`config.mk`:
```
export PLATFORM = asap7
export DESIGN_NAME = adder_operand_sequencer
export DESIGN_NICKNAME = d
export VERILOG_FILES = /design/src/rtl/adder_io_pkg.sv /design/src/rtl/switch_settle_edge.sv /design/src/rtl/adder_operand_sequencer.sv
export SDC_FILE = /design/constraint.sdc
export NUM_CORES = 1
export LEC_CHECK = 0
export BUFFER_PORTS_ARGS = -buffer_cell BUFx4_ASAP7_75t_R
export CAP_MARGIN = 0
export CORE_ASPECT_RATIO = 0.6
export CORE_MARGIN = 2
export CORE_UTILIZATION = 40
export CORNER = TC
export CTS_CLUSTER_DIAMETER = 5
export DETAILED_ROUTE_END_ITERATION = 8
export SYNTH_ARGS = -nofsm -noshare
export SYNTH_HDL_FRONTEND = slang
export SYNTH_SLANG_ARGS = --single-unit
```
`constraint.sdc`:
```
# times in ps, capacitances in fF
create_clock -name clk -period 240 [get_ports clk]
set_input_delay 48 -clock clk [delete_from_list [all_inputs] [get_ports clk]]
set_output_delay 48 -clock clk [all_outputs]
set_load 0.5 [all_outputs]
```
`src/rtl/adder_io_pkg.sv`:
```
// Shared types and constants for the adder operand input path.
package adder_io_pkg;

    typedef enum logic [1:0] {
        EMPTY   = 2'b00,
        HAVE_A  = 2'b01,
        PRESENT = 2'b10
    } seq_state_t;

    localparam int SYNC_STAGES = 2;

endpackage

```
`src/rtl/switch_settle_edge.sv`:
```
// One asynchronous switch bit: synchroniser, settle counter and a single-cycle
// event pulse once the level has been stable high for SETTLE_CYCLES cycles.
module switch_settle_edge
    import adder_io_pkg::*;
#(
    parameter int SETTLE_CYCLES = 4
) (
    input  logic clk,
    input  logic rst,
    input  logic i_sw,
    output logic o_sync_level,
    output logic o_evt_pulse
);

    localparam int CW = $clog2(SETTLE_CYCLES + 1);

    logic [SYNC_STAGES-1:0] r_sync;
    logic [SYNC_STAGES-1:0] r_fill;
    logic [CW-1:0]          r_cnt;
    logic                   r_armed;
    logic                   w_level;
    logic                   w_hit;

    assign w_level = r_sync[SYNC_STAGES-1];

    // Pulse on the edge where the counter reaches SETTLE_CYCLES, so the consumer
    // acts on that same edge.
    assign w_hit = w_level && r_armed && (r_cnt == CW'(SETTLE_CYCLES - 1));

    assign o_sync_level = w_level;
    assign o_evt_pulse  = w_hit;

    always_ff @(posedge clk) begin
        if (rst) begin
            r_sync  <= '0;
            r_fill  <= '0;
            r_cnt   <= '0;
            r_armed <= 1'b0;
        end else begin
            r_sync <= {r_sync[SYNC_STAGES-2:0], i_sw};
            r_fill <= {r_fill[SYNC_STAGES-2:0], 1'b1};
            if (!w_level) begin
                r_cnt <= '0;
                // A switch still held across reset must be seen low (with a
                // genuine synchronised sample) before it can fire again.
                if (r_fill[SYNC_STAGES-1]) begin
                    r_armed <= 1'b1;
                end
            end else if (r_cnt != CW'(SETTLE_CYCLES)) begin
                r_cnt <= r_cnt + 1'b1;
            end
        end
    end

endmodule

```
`src/rtl/adder_operand_sequencer.sv`:
```
// Captures operand A then B from one switch bank on settled load strobes and
// offers the pair to the adder stage with a valid/ready handshake.
module adder_operand_sequencer
    import adder_io_pkg::*;
#(
    parameter int WIDTH         = 8,
    parameter int SETTLE_CYCLES = 4
) (
    input  logic             clk,
    input  logic             rst,
    input  logic [WIDTH-1:0] sw_data,
    input  logic             sw_load,
    input  logic             sw_clear,
    output logic [WIDTH-1:0] a_out,
    output logic [WIDTH-1:0] b_out,
    output logic             out_valid,
    input  logic             out_ready,
    output logic [1:0]       state_dbg,
    output logic             overrun
);

    logic [SYNC_STAGES-1:0][WIDTH-1:0] r_data_sync;
    logic [SYNC_STAGES-1:0]            r_clr_sync;
    logic [WIDTH-1:0]                  r_a;
    logic [WIDTH-1:0]                  r_b;
    logic                              r_valid;
    logic                              r_ovr;
    seq_state_t                        r_state;

    logic             w_load_level;
    logic             w_load_evt;
    logic             w_clear;
    logic             w_xfer;
    logic [WIDTH-1:0] w_data;

    switch_settle_edge #(
        .SETTLE_CYCLES (SETTLE_CYCLES)
    ) u_load (
        .clk          (clk),
        .rst          (rst),
        .i_sw         (sw_load),
        .o_sync_level (w_load_level),
        .o_evt_pulse  (w_load_evt)
    );

    always_ff @(posedge clk) begin
        if (rst) begin
            r_data_sync <= '0;
            r_clr_sync  <= '0;
        end else begin
            r_data_sync <= {r_data_sync[SYNC_STAGES-2:0], sw_data};
            r_clr_sync  <= {r_clr_sync[SYNC_STAGES-2:0], sw_clear};
        end
    end

    assign w_data  = r_data_sync[SYNC_STAGES-1];
    assign w_clear = r_clr_sync[SYNC_STAGES-1];
    assign w_xfer  = r_valid && out_ready;

    // Priority: reset, clear, transfer, load.
    always_ff @(posedge clk) begin
        if (rst) begin
            r_state <= EMPTY;
            r_a     <= '0;
            r_b     <= '0;
            r_valid <= 1'b0;
            r_ovr   <= 1'b0;
        end else if (w_clear) begin
            r_state <= EMPTY;
            r_a     <= '0;
            r_b     <= '0;
            r_valid <= 1'b0;
            r_ovr   <= 1'b0;
        end else begin
            case (r_state)
                EMPTY: begin
                    if (w_load_evt) begin
                        r_a     <= w_data;
                        r_state <= HAVE_A;
                    end
                end
                HAVE_A: begin
                    if (w_load_evt) begin
                        r_b     <= w_data;
                        r_state <= PRESENT;
                        r_valid <= 1'b1;
                    end
                end
                PRESENT: begin
                    // A load here is always dropped, even when it coincides
                    // with the transfer that frees the pair.
                    if (w_load_evt) begin
                        r_ovr <= 1'b1;
                    end
                    if (w_xfer) begin
                        r_state <= EMPTY;
                        r_valid <= 1'b0;
                    end
                end
                default: begin
                    r_state <= EMPTY;
                    r_valid <= 1'b0;
                end
            endcase
        end
    end

    assign a_out     = r_a;
    assign b_out     = r_b;
    assign out_valid = r_valid;
    assign overrun   = r_ovr;
    assign state_dbg = r_state;

    logic w_unused;
    assign w_unused = w_load_level;

endmodule
```
==> results.toml, run 1 <==
[drt]
wirelength_microns = 384
avgViaCountPerCell = 5.57
wl_per_cell_microns = 1.57
drt_iter0_drc = 26
m2_length_microns = 183
m3_length_microns = 150
drcViolationCount = 0
dr.pass1.iters = 2
ant_nets = 0
dr_wl_m4_microns = 38
vias = 1365

[floorplan]
start_util_pct = 42.3
die_w_microns = 13.9
die_h_microns = 9.95
die_area_sq_um = 138
rows = 21
coreArea_sq_um = 55.7
ios = 33

[pwr]
clockPowerShare_pct = 29.6
power.total_uw = 353
p_per_area_mw_per_mm2 = 12400
swShare_pct = 23.4
p_int_uw = 271
p_seq_share_pct = 65.4
combPwrFrac_pct = 5.0
leakage_nw = 28.7
peakVddDrop_uv = 4530
p_switching_uw = 82.6

[placement]
place.detailed.hpwl_microns = 298
dpl_worst_slack_ps = 8.33
place_area_sq_um = 27.8
io_buffers = 32
dp_cells = 236
place.gp.congestion = 0.577

[synth]
synth_cells = 165
synth_area_per_cell_sq_um = 0.143
ys_types = 21
syn-num-nets = 178
ys_seq_area_share_pct = 56.9
synthAdderAreaFrac_pct = 0
synth-compound-area-share_pct = 17.1
synthesis.area_sq_um = 23.6
ys_warn_count = 1
synthSimpleGateAreaFrac_pct = 14.1
synth_xor_area_share_pct = 2.04
synth_comb_area_leader = "compound AO/OA/AOI/OAI gates"
ys_ff_latch = 46

[critical_path]
cp_data_arrival_time_ps = 272
critical_path.max_stage_delay_ps = 70
critPathMaxFanout = 15
crit_slowest_cell = "DFFHQNx1"
start_kind = "flip-flop"
crit_required_ps = 285
path_buf_inv = 1
cp_cell_sequence = "NOR2x2 -> AND5x2 -> BUFx6f -> AO21x1 -> OA211x2"
endpoint_kind = "flip-flop"
critical_path.top_delay_family = "flip-flops"
worstSetupPathType = "reg2reg"

[clocking]
cts_buffer_depth = 2
clk_latency_ps = 56
clock_sinks = 46
clk_pin_slew_worst_paths_ps = 40
cts-root-buf = "BUFx2"
htreeDepth = 2
cts_buffers = 5
cts_tree = "built"

[timing]
fin_crit_ps = 227
worst_pin_slew_ps = 58.4
post-route-period-util_pct = 94.6
whs_ps = 10.7
drv_slew = 0
fin_ws_ps = 12.9
tns_ps = 0
rsz0062_at_grt = "no"
finalHoldViolCount = 0
fmax_mhz = 4400
slew_headroom_pct = 81.8
setup_viol = 0
clock_skew_ps = 4.52

[global_route]
gr-total-overflow = 0
grt_pass1_wl_microns = 623
grt_max_degree = 18
grt_pass1_vias = 1257
grt_usage_pct = 3.50

[final_layout]
post-route-util_pct = 51.2
diodes = 0
instances_no_fill = 245
drive_above_1_share_pct = 41.9
area_delta_synth_final_pct = 21.0
fillerInstances = 286
fin_area_sq_um = 28.5
nets = 215

[flow_run]
cap_violations = 0

[outcome]
outcome = "finished clean"

[worst_hold_path]
hold_class = "in2reg"
power by group through the flow:
| stage | combinational [mW] | clock (mW) | sequential (mW) |
|---|---|---|---|
| 5_1_grt | 0.0187 | 0.112 | 0.231 |
| 2_1_floorplan | 0.0120 | 0 | 0.241 |
| 3_3_place_gp | 0.0173 | 0 | 0.241 |
| 3_5_place_dp | 0.0175 | 0 | 0.241 |
| 6_report | 0.0177 | 0.104 | 0.231 |
| 4_1_cts | 0.0175 | 0.106 | 0.231 |
state kept, by name, summed over array words and instances (netlist names):
name	count
overrun	1
state_dbg	2
w_data	8
u_load.r_sync	2
r_data_sync	8
b_out	8
r_clr_sync	2
a_out	8
u_load.r_fill	2
u_load.r_armed	1
out_valid	1
u_load.r_cnt	3
per-layer routing:
| layer | share of wire (%) | global-route usage (%) | vias to the layer above |
|---|---|---|---|
| M1 | - | - | 590 |
| M4 | 9.9 | 1.96 | 17 |
| M6 | 0 | 0 | 0 |
| M7 | 0 | 0 | - |
| M5 | 3.1 | 1.52 | 0 |
| M2 | 48 | 8.51 | 680 |
| M3 | 39 | 5.36 | 78 |
cells in the final DEF (no fill, tap or decap):
cell type and n:
INVx3 3, NOR2x1 13, OA21x2 1, BUFx4f 2, NAND2x1 3, AND2x2 12, AO21x1 17, AND5x2 1
NAND2x2 1, INVx1 33, BUFx4 31, OR5x1 1, BUFx3 4, XNOR2x2 2, BUFx6f 1, INVx2 2
XOR2x2 1, NOR2x2 1, OA211x2 18, OR3x1 1, AND3x1 1, BUFx2 5, DFFHQNx1 46, AOI21x1 3
worst paths after layout:
check                                 startpoint               end  slack (ps)  cells past startpoint
worst min register to register  u_load.r_fill[0]  u_load.r_fill[1]          48                      1
worst min-delay path                         rst  u_load.r_fill[0]          11                      2
worst max-delay path             u_load.r_cnt[1]          b_out[7]          13                      5
worst max register to register   u_load.r_cnt[1]          b_out[7]          13                      5
logic make-up after synthesis:
kind of cell / count (synthesis)
flops: 46
buf+inv: 43
compound gates: 39
simple gates: 34
xor+xnor: 3
worst register-to-register path, delay by kind of cell (launching register included):
family / cells / stage delay (ps)
AO/OA/AOI/OAI: 2 / 49
buffers and inverters: 1 / 29
flip-flops: 1 / 70
AND/OR/NAND/NOR: 2 / 69
synthesized netlist by cell type:
cell | instances | area, sq um
OA211x2 | 18 | 2.10
AOI21x1 | 3 | 0.350
NAND2x2 | 1 | 0.146
INVx2 | 2 | 0.117
NOR2x1 | 13 | 1.14
AND2x2 | 12 | 1.05
BUFx2 | 3 | 0.219
OR5x1 | 1 | 0.117
BUFx6f | 1 | 0.146
OR3x1 | 1 | 0.0875
NOR2x2 | 1 | 0.146
AO21x1 | 17 | 1.49
NAND2x1 | 3 | 0.262
AND3x1 | 1 | 0.0875
OA21x2 | 1 | 0.102
BUFx4f | 3 | 0.350
INVx1 | 34 | 1.49
XOR2x2 | 1 | 0.160
DFFHQNx1 | 46 | 13.4
XNOR2x2 | 2 | 0.321
AND5x2 | 1 | 0.292
final cells by class:
class	count	area, sq um	share of cell area, %
sequential	46	13.4	47.0
multi-input combinational	76	7.84	27.5
clock inverter	2	0.146	0.511
clock buffer	6	0.481	1.69
inverter	36	1.63	5.73
tap	42	1.22	4.29
timing repair buffer	37	3.78	13.2
what timing repair did:
item                                    CTS  global route
endpoints found under the setup margin    1            16
resized for setup                         1             2
setup buffers                             0             1
hold buffers                              0             0
Note: power is estimated with default switching activity, not from simulation.
==> inputs of run 2 (changes only) <==
- PLACE_DENSITY: not set -> 0.62
- clock period: 240 -> 290 ps (I/O delays scaled with it)
==> results.toml, run 2 (synthesis gave the netlist of run 1 again) <==
[pwr]
leakage_nw = 28.1
peakVddDrop_uv = 3340
p_per_area_mw_per_mm2 = 11000

[clocking]
htreeDepth = 2
postCtsSetupRepairBufs = 0
cts_tree = "built"
clk_latency_ps = 55
cts_buffers = 5
cts_hold_buf = 0
post_cts_resized = 0
cts_buffer_depth = 2
clk_pin_slew_worst_paths_ps = 40
cts-root-buf = "BUFx2"
clock_sinks = 46

[final_layout]
area_delta_synth_final_pct = 20.0
nets = 211
diodes = 0
drive_above_1_share_pct = 40.2
seqCellArea_sq_um = 13.4
fillerInstances = 273
final_common_cell = "DFFHQNx1"
final_cell_mix = "DFFHQNx1 (46), INVx1 (34), BUFx4 (32)"
multiInputGateArea_sq_um = 7.84

[drt]
vias = 1373
ant_nets = 0
m3_length_microns = 149
wl_per_cell_microns = 1.61
avgViaCountPerCell = 5.70
dr_wl_m4_microns = 40
dr.pass1.iters = 2
m2_length_microns = 185
drcViolationCount = 0
wirelength_microns = 389
drt_iter0_drc = 68

[floorplan]
coreArea_sq_um = 55.7
start_util_pct = 42.3
ios = 33
die_w_microns = 13.9
die_area_sq_um = 138
die_h_microns = 9.95
rows = 21

[placement]
place.gp.congestion = 0.541
io_buffers = 32
place.detailed.hpwl_microns = 309

[timing]
rsz0062_at_grt = "no"
fmax_mhz = 3650
fin_crit_ps = 274
drv_slew = 0
setup_viol = 0
finalHoldViolCount = 0
worst_pin_slew_ps = 102
tns_ps = 0
post-route-period-util_pct = 94.6
slew_headroom_pct = 68.2
clock_skew_ps = 4.54
whs_ps = 21.8

[global_route]
grt_pass1_vias = 1230
grt_max_degree = 19
grt_pass1_wl_microns = 627
gr-total-overflow = 0
use_m4_pct = 1.99
grt-busiest-layer = "M2"
m2_usage_pct = 8.83
grtUsagem3_pct = 5.23
grt_usage_pct = 3.54

[critical_path]
crit_required_ps = 232
r2r-end = "a_out[7]"
start_kind = "flip-flop"
critPathMaxFanout = 12
cp_data_arrival_time_ps = 216
r2r-start = "u_load.r_cnt[1]"
endpoint_kind = "primary output"
reg2reg_setup_slack_ps = 29
worstSetupPathType = "reg2out"
r2r_cells = 4

[worst_hold_path]
hold_depth = 2
hold_class = "in2reg"
whs_endpoint = "r_data_sync[6]"
min_from = "sw_data[6]"

[flow_run]
cap_violations = 0

[outcome]
outcome = "finished clean"
[run 2: changes by cell type in the layout (fill, tap and decap cells not counted), sizes merged]
cell | before | now
INV | 38 | 37
BUF | 43 | 40
[run 2: worst max-delay path by stage]
stage / from / to / slack (ps) / depth (start not counted)
floorplan: u_load.r_cnt[1] / a_out[0] / 62 / 5
global placement: u_load.r_cnt[1] / a_out[6] / 43 / 4
detailed placement: rst / a_out[7] / 38 / 5
CTS: state_dbg[0] / state_dbg[0] / 13 / 2
global route: state_dbg[0] / state_dbg[0] / 3 / 2
finish: state_dbg[0] / state_dbg[0] / 16 / 2
[run 2: area by class of cell]
class	count	share of cell area (%)
Sequential cell	46	47.4
Multi-Input combinational cell	76	27.7
Timing Repair Buffer	33	11.9
Inverter	36	5.67
Tap cell	42	4.33
Clock buffer	7	2.73
Clock inverter	1	0.258
[run 2: routing by layer]
metal	up-vias	part of all wire [%]
M7	-	0
M3	76	38
M6	0	0
M1	582	-
M2	701	48
M5	0	3.3
M4	14	10
[run 2: where the power goes]
group	leakage (nW)	total, mW	switching [mW]	internal, mW
clock	1.03	0.106	0.0580	0.0479
combinational	16.9	0.0141	0.00658	0.00746
sequential	10.2	0.191	0.00211	0.189
[run 2: worst max-delay path, stage by stage, from the launching register on]
cell and delay [ps]:
DFFHQNx1 61, INVx1 54, BUFx4 46
[run 2: metrics by stage]
stage | cell area, sq um | power [mW] | setup slack [ps] | util [%] | instances
floorplan | 23.6 | 0.209 | 61.5 | - | 165
global route | 28.3 | 0.319 | 3.31 | 50.8 | 241
CTS | 28.3 | 0.313 | 12.6 | 50.8 | 241
global placement | 27.4 | 0.214 | 42.7 | 49.2 | 233
detailed placement | 27.4 | 0.214 | 38.0 | 49.2 | 233
finish | 28.3 | 0.311 | 15.7 | 50.8 | 241
==> inputs of run 3 (changes only) <==
- CELL_PAD_IN_SITES_DETAIL_PLACEMENT: not set -> 1
- CELL_PAD_IN_SITES_GLOBAL_PLACEMENT: not set -> 2
- CORE_UTILIZATION: 40 -> 39
- MAX_ROUTING_LAYER: not set -> M5
- PLACE_DENSITY: 0.62 -> 0.84
- SYNTH_HIERARCHICAL: not set -> 1
- SYNTH_MINIMUM_KEEP_SIZE: not set -> 0
==> results.toml, run 3 <==
[outcome]
outcome = "finished clean"

[critical_path]
worstSetupPathType = "reg2reg"
crit_required_ps = 334
critPathMaxFanout = 10
cp_cell_sequence = "INVx2 -> OR5x1 -> INVx2 -> NAND2x1 -> NOR2x1 -> OA211x2"
crit_slowest_cell = "DFFHQNx1"
critical_path.max_stage_delay_ps = 75
path_buf_inv = 2
endpoint_kind = "flip-flop"
start_kind = "flip-flop"
cp_data_arrival_time_ps = 317
crit_top_cell = "INVx2"
critical_path.top_delay_family = "simple AND/OR/NAND/NOR gates"

[timing]
worst_pin_slew_ps = 66.6
finalHoldViolCount = 0
fmax_mhz = 3650
slew_headroom_pct = 79.2
fin_crit_ps = 274
setup_viol = 0
post-route-period-util_pct = 94.4
drv_slew = 0
clock_skew_ps = 4.91
tns_ps = 0
whs_ps = 21.3
fin_ws_ps = 16.3
rsz0062_at_grt = "no"

[placement]
dpl_worst_slack_ps = 19.3
place.detailed.hpwl_microns = 330
place.gp.congestion = 0.580
dp_cells = 233
place_area_sq_um = 27.2
io_buffers = 32

[worst_hold_path]
hold_class = "in2reg"

[clocking]
post_cts_resized = 0
cts_buffer_depth = 2
clk_latency_ps = 55
cts_buffers = 5
cts_tree = "built"
clk_pin_slew_worst_paths_ps = 41
postCtsSetupRepairBufs = 0
cts_hold_buf = 0
clock_sinks = 46
cts-root-buf = "BUFx2"
htreeDepth = 2

[global_route]
grt_max_degree = 20
gr-total-overflow = 0
grt_usage_pct = 4.65
grt_pass1_wl_microns = 631
grt_pass1_vias = 1319

[synth]
ys_ff_latch = 46
synthAdderAreaFrac_pct = 0
synthSimpleGateAreaFrac_pct = 18.8
synthesis.area_sq_um = 23.4
synth-main-ff-cell = "DFFHQNx1"
synth-compound-area-share_pct = 11.8
synth_cells = 163
ys_types = 19
ys_warn_count = 33
syn-num-nets = 176
synth_largest_area_cell = "DFFHQNx1"
synth_comb_area_leader = "simple AND/OR/NAND/NOR gates"
yosys-top-cells-area = "DFFHQNx1 (57%), OA211x2 (10%), INVx1 (6.0%)"
synth_top_area_share_pct = 57.3
async_reset_ff_share_pct = 0
synth.most_common_cell = "DFFHQNx1"
ys_seq_area_share_pct = 57.3
synth_area_per_cell_sq_um = 0.144
synth_common_cells = "DFFHQNx1 (46), INVx1 (32), OA211x2 (20)"
synth_xor_area_share_pct = 1.37

[floorplan]
ios = 33
rows = 21
die_h_microns = 10
start_util_pct = 41.5
coreArea_sq_um = 56.3
die_w_microns = 14
die_area_sq_um = 140

[final_layout]
final_common_cell = "DFFHQNx1"
area_delta_synth_final_pct = 20.2
instances_no_fill = 241
diodes = 0
nets = 211
fin_area_sq_um = 28.1
final_cell_mix = "DFFHQNx1 (46), INVx1 (32), BUFx4 (32)"
drive_above_1_share_pct = 41.2
post-route-util_pct = 49.9
fillerInstances = 358

[drt]
dr.pass1.iters = 3
drt_iter0_drc = 36
wl_per_cell_microns = 1.65
ant_nets = 0
drcViolationCount = 0
wirelength_microns = 398
vias = 1310
avgViaCountPerCell = 5.44

[pwr]
power.total_uw = 322
p_per_area_mw_per_mm2 = 11400
peakVddDrop_uv = 5430
leakage_nw = 27.8

[flow_run]
cap_violations = 0
-- run 3: cell count changes in the layout (fill, tap and decap cells not counted), sizes merged, moves of 3 or more --
cell	change
AOI21	-3
NAND2	+5
AO21	-17
OR3	+9
AND3	+3
-- run 3: cell families (layout without fill, tap and decap cells) --
kind of cell | after synthesis | after routing
buffers and inverters | 41 | 77
and+or+nand+nor | 50 | 50
DFF | 46 | 46
xor gates and xnor gates | 2 | 2
AOI/OAI and AO/OA | 24 | 24
-- run 3: worst reg2reg max path: stages, from the launching register on --
cell	delay, ps
DFFHQNx1	75
INVx2	11
OR5x1	50
INVx2	16
NAND2x1	27
NOR2x1	45
OA211x2	39
-- run 3: final cells by class --
| class | count | area (sq um) | area share [%] |
|---|---|---|---|
| flip-flops and latches | 46 | 13.4 | 47.7 |
| multi-input cells | 76 | 7.48 | 26.6 |
| repair buffers | 34 | 3.44 | 12.2 |
| inverters | 35 | 1.62 | 5.75 |
| well taps | 42 | 1.22 | 4.35 |
| clock buffers | 7 | 0.875 | 3.11 |
| clock inverters | 1 | 0.0729 | 0.259 |
-- run 3: worst paths after layout --
kind / slack (ps) / endpoint / depth (start not counted) / start
max: 16 / b_out[6] / 6 / u_load/r_cnt[2]
min: 21 / r_data_sync[3] / 2 / sw_data[3]
max reg2reg: 16 / b_out[6] / 6 / u_load/r_cnt[2]
min reg2reg: 45 / u_load/r_fill[1] / 1 / u_load/r_fill[0]
-- run 3: per-layer routing --
| metal | up-vias | track usage, % | share of wire (%) | wire (microns) |
|---|---|---|---|---|
| M1 | 578 | - | - | - |
| M5 | 0 | 1.53 | 3.8 | 15 |
| M6 | 0 | - | 0 | 0 |
| M7 | - | - | 0 | 0 |
| M3 | 56 | 5.68 | 40 | 159 |
| M2 | 660 | 7.85 | 43 | 172 |
| M4 | 16 | 2.71 | 12 | 49 |
-- run 3: power breakdown --
group	leakage [nW]	switching (mW)	total, mW	internal, mW
Clock	1.20	0.0597	0.116	0.0565
Combinational	16.4	0.00598	0.0138	0.00781
Sequential	10.2	0.00261	0.192	0.189
Total	27.8	0.0683	0.322	0.254
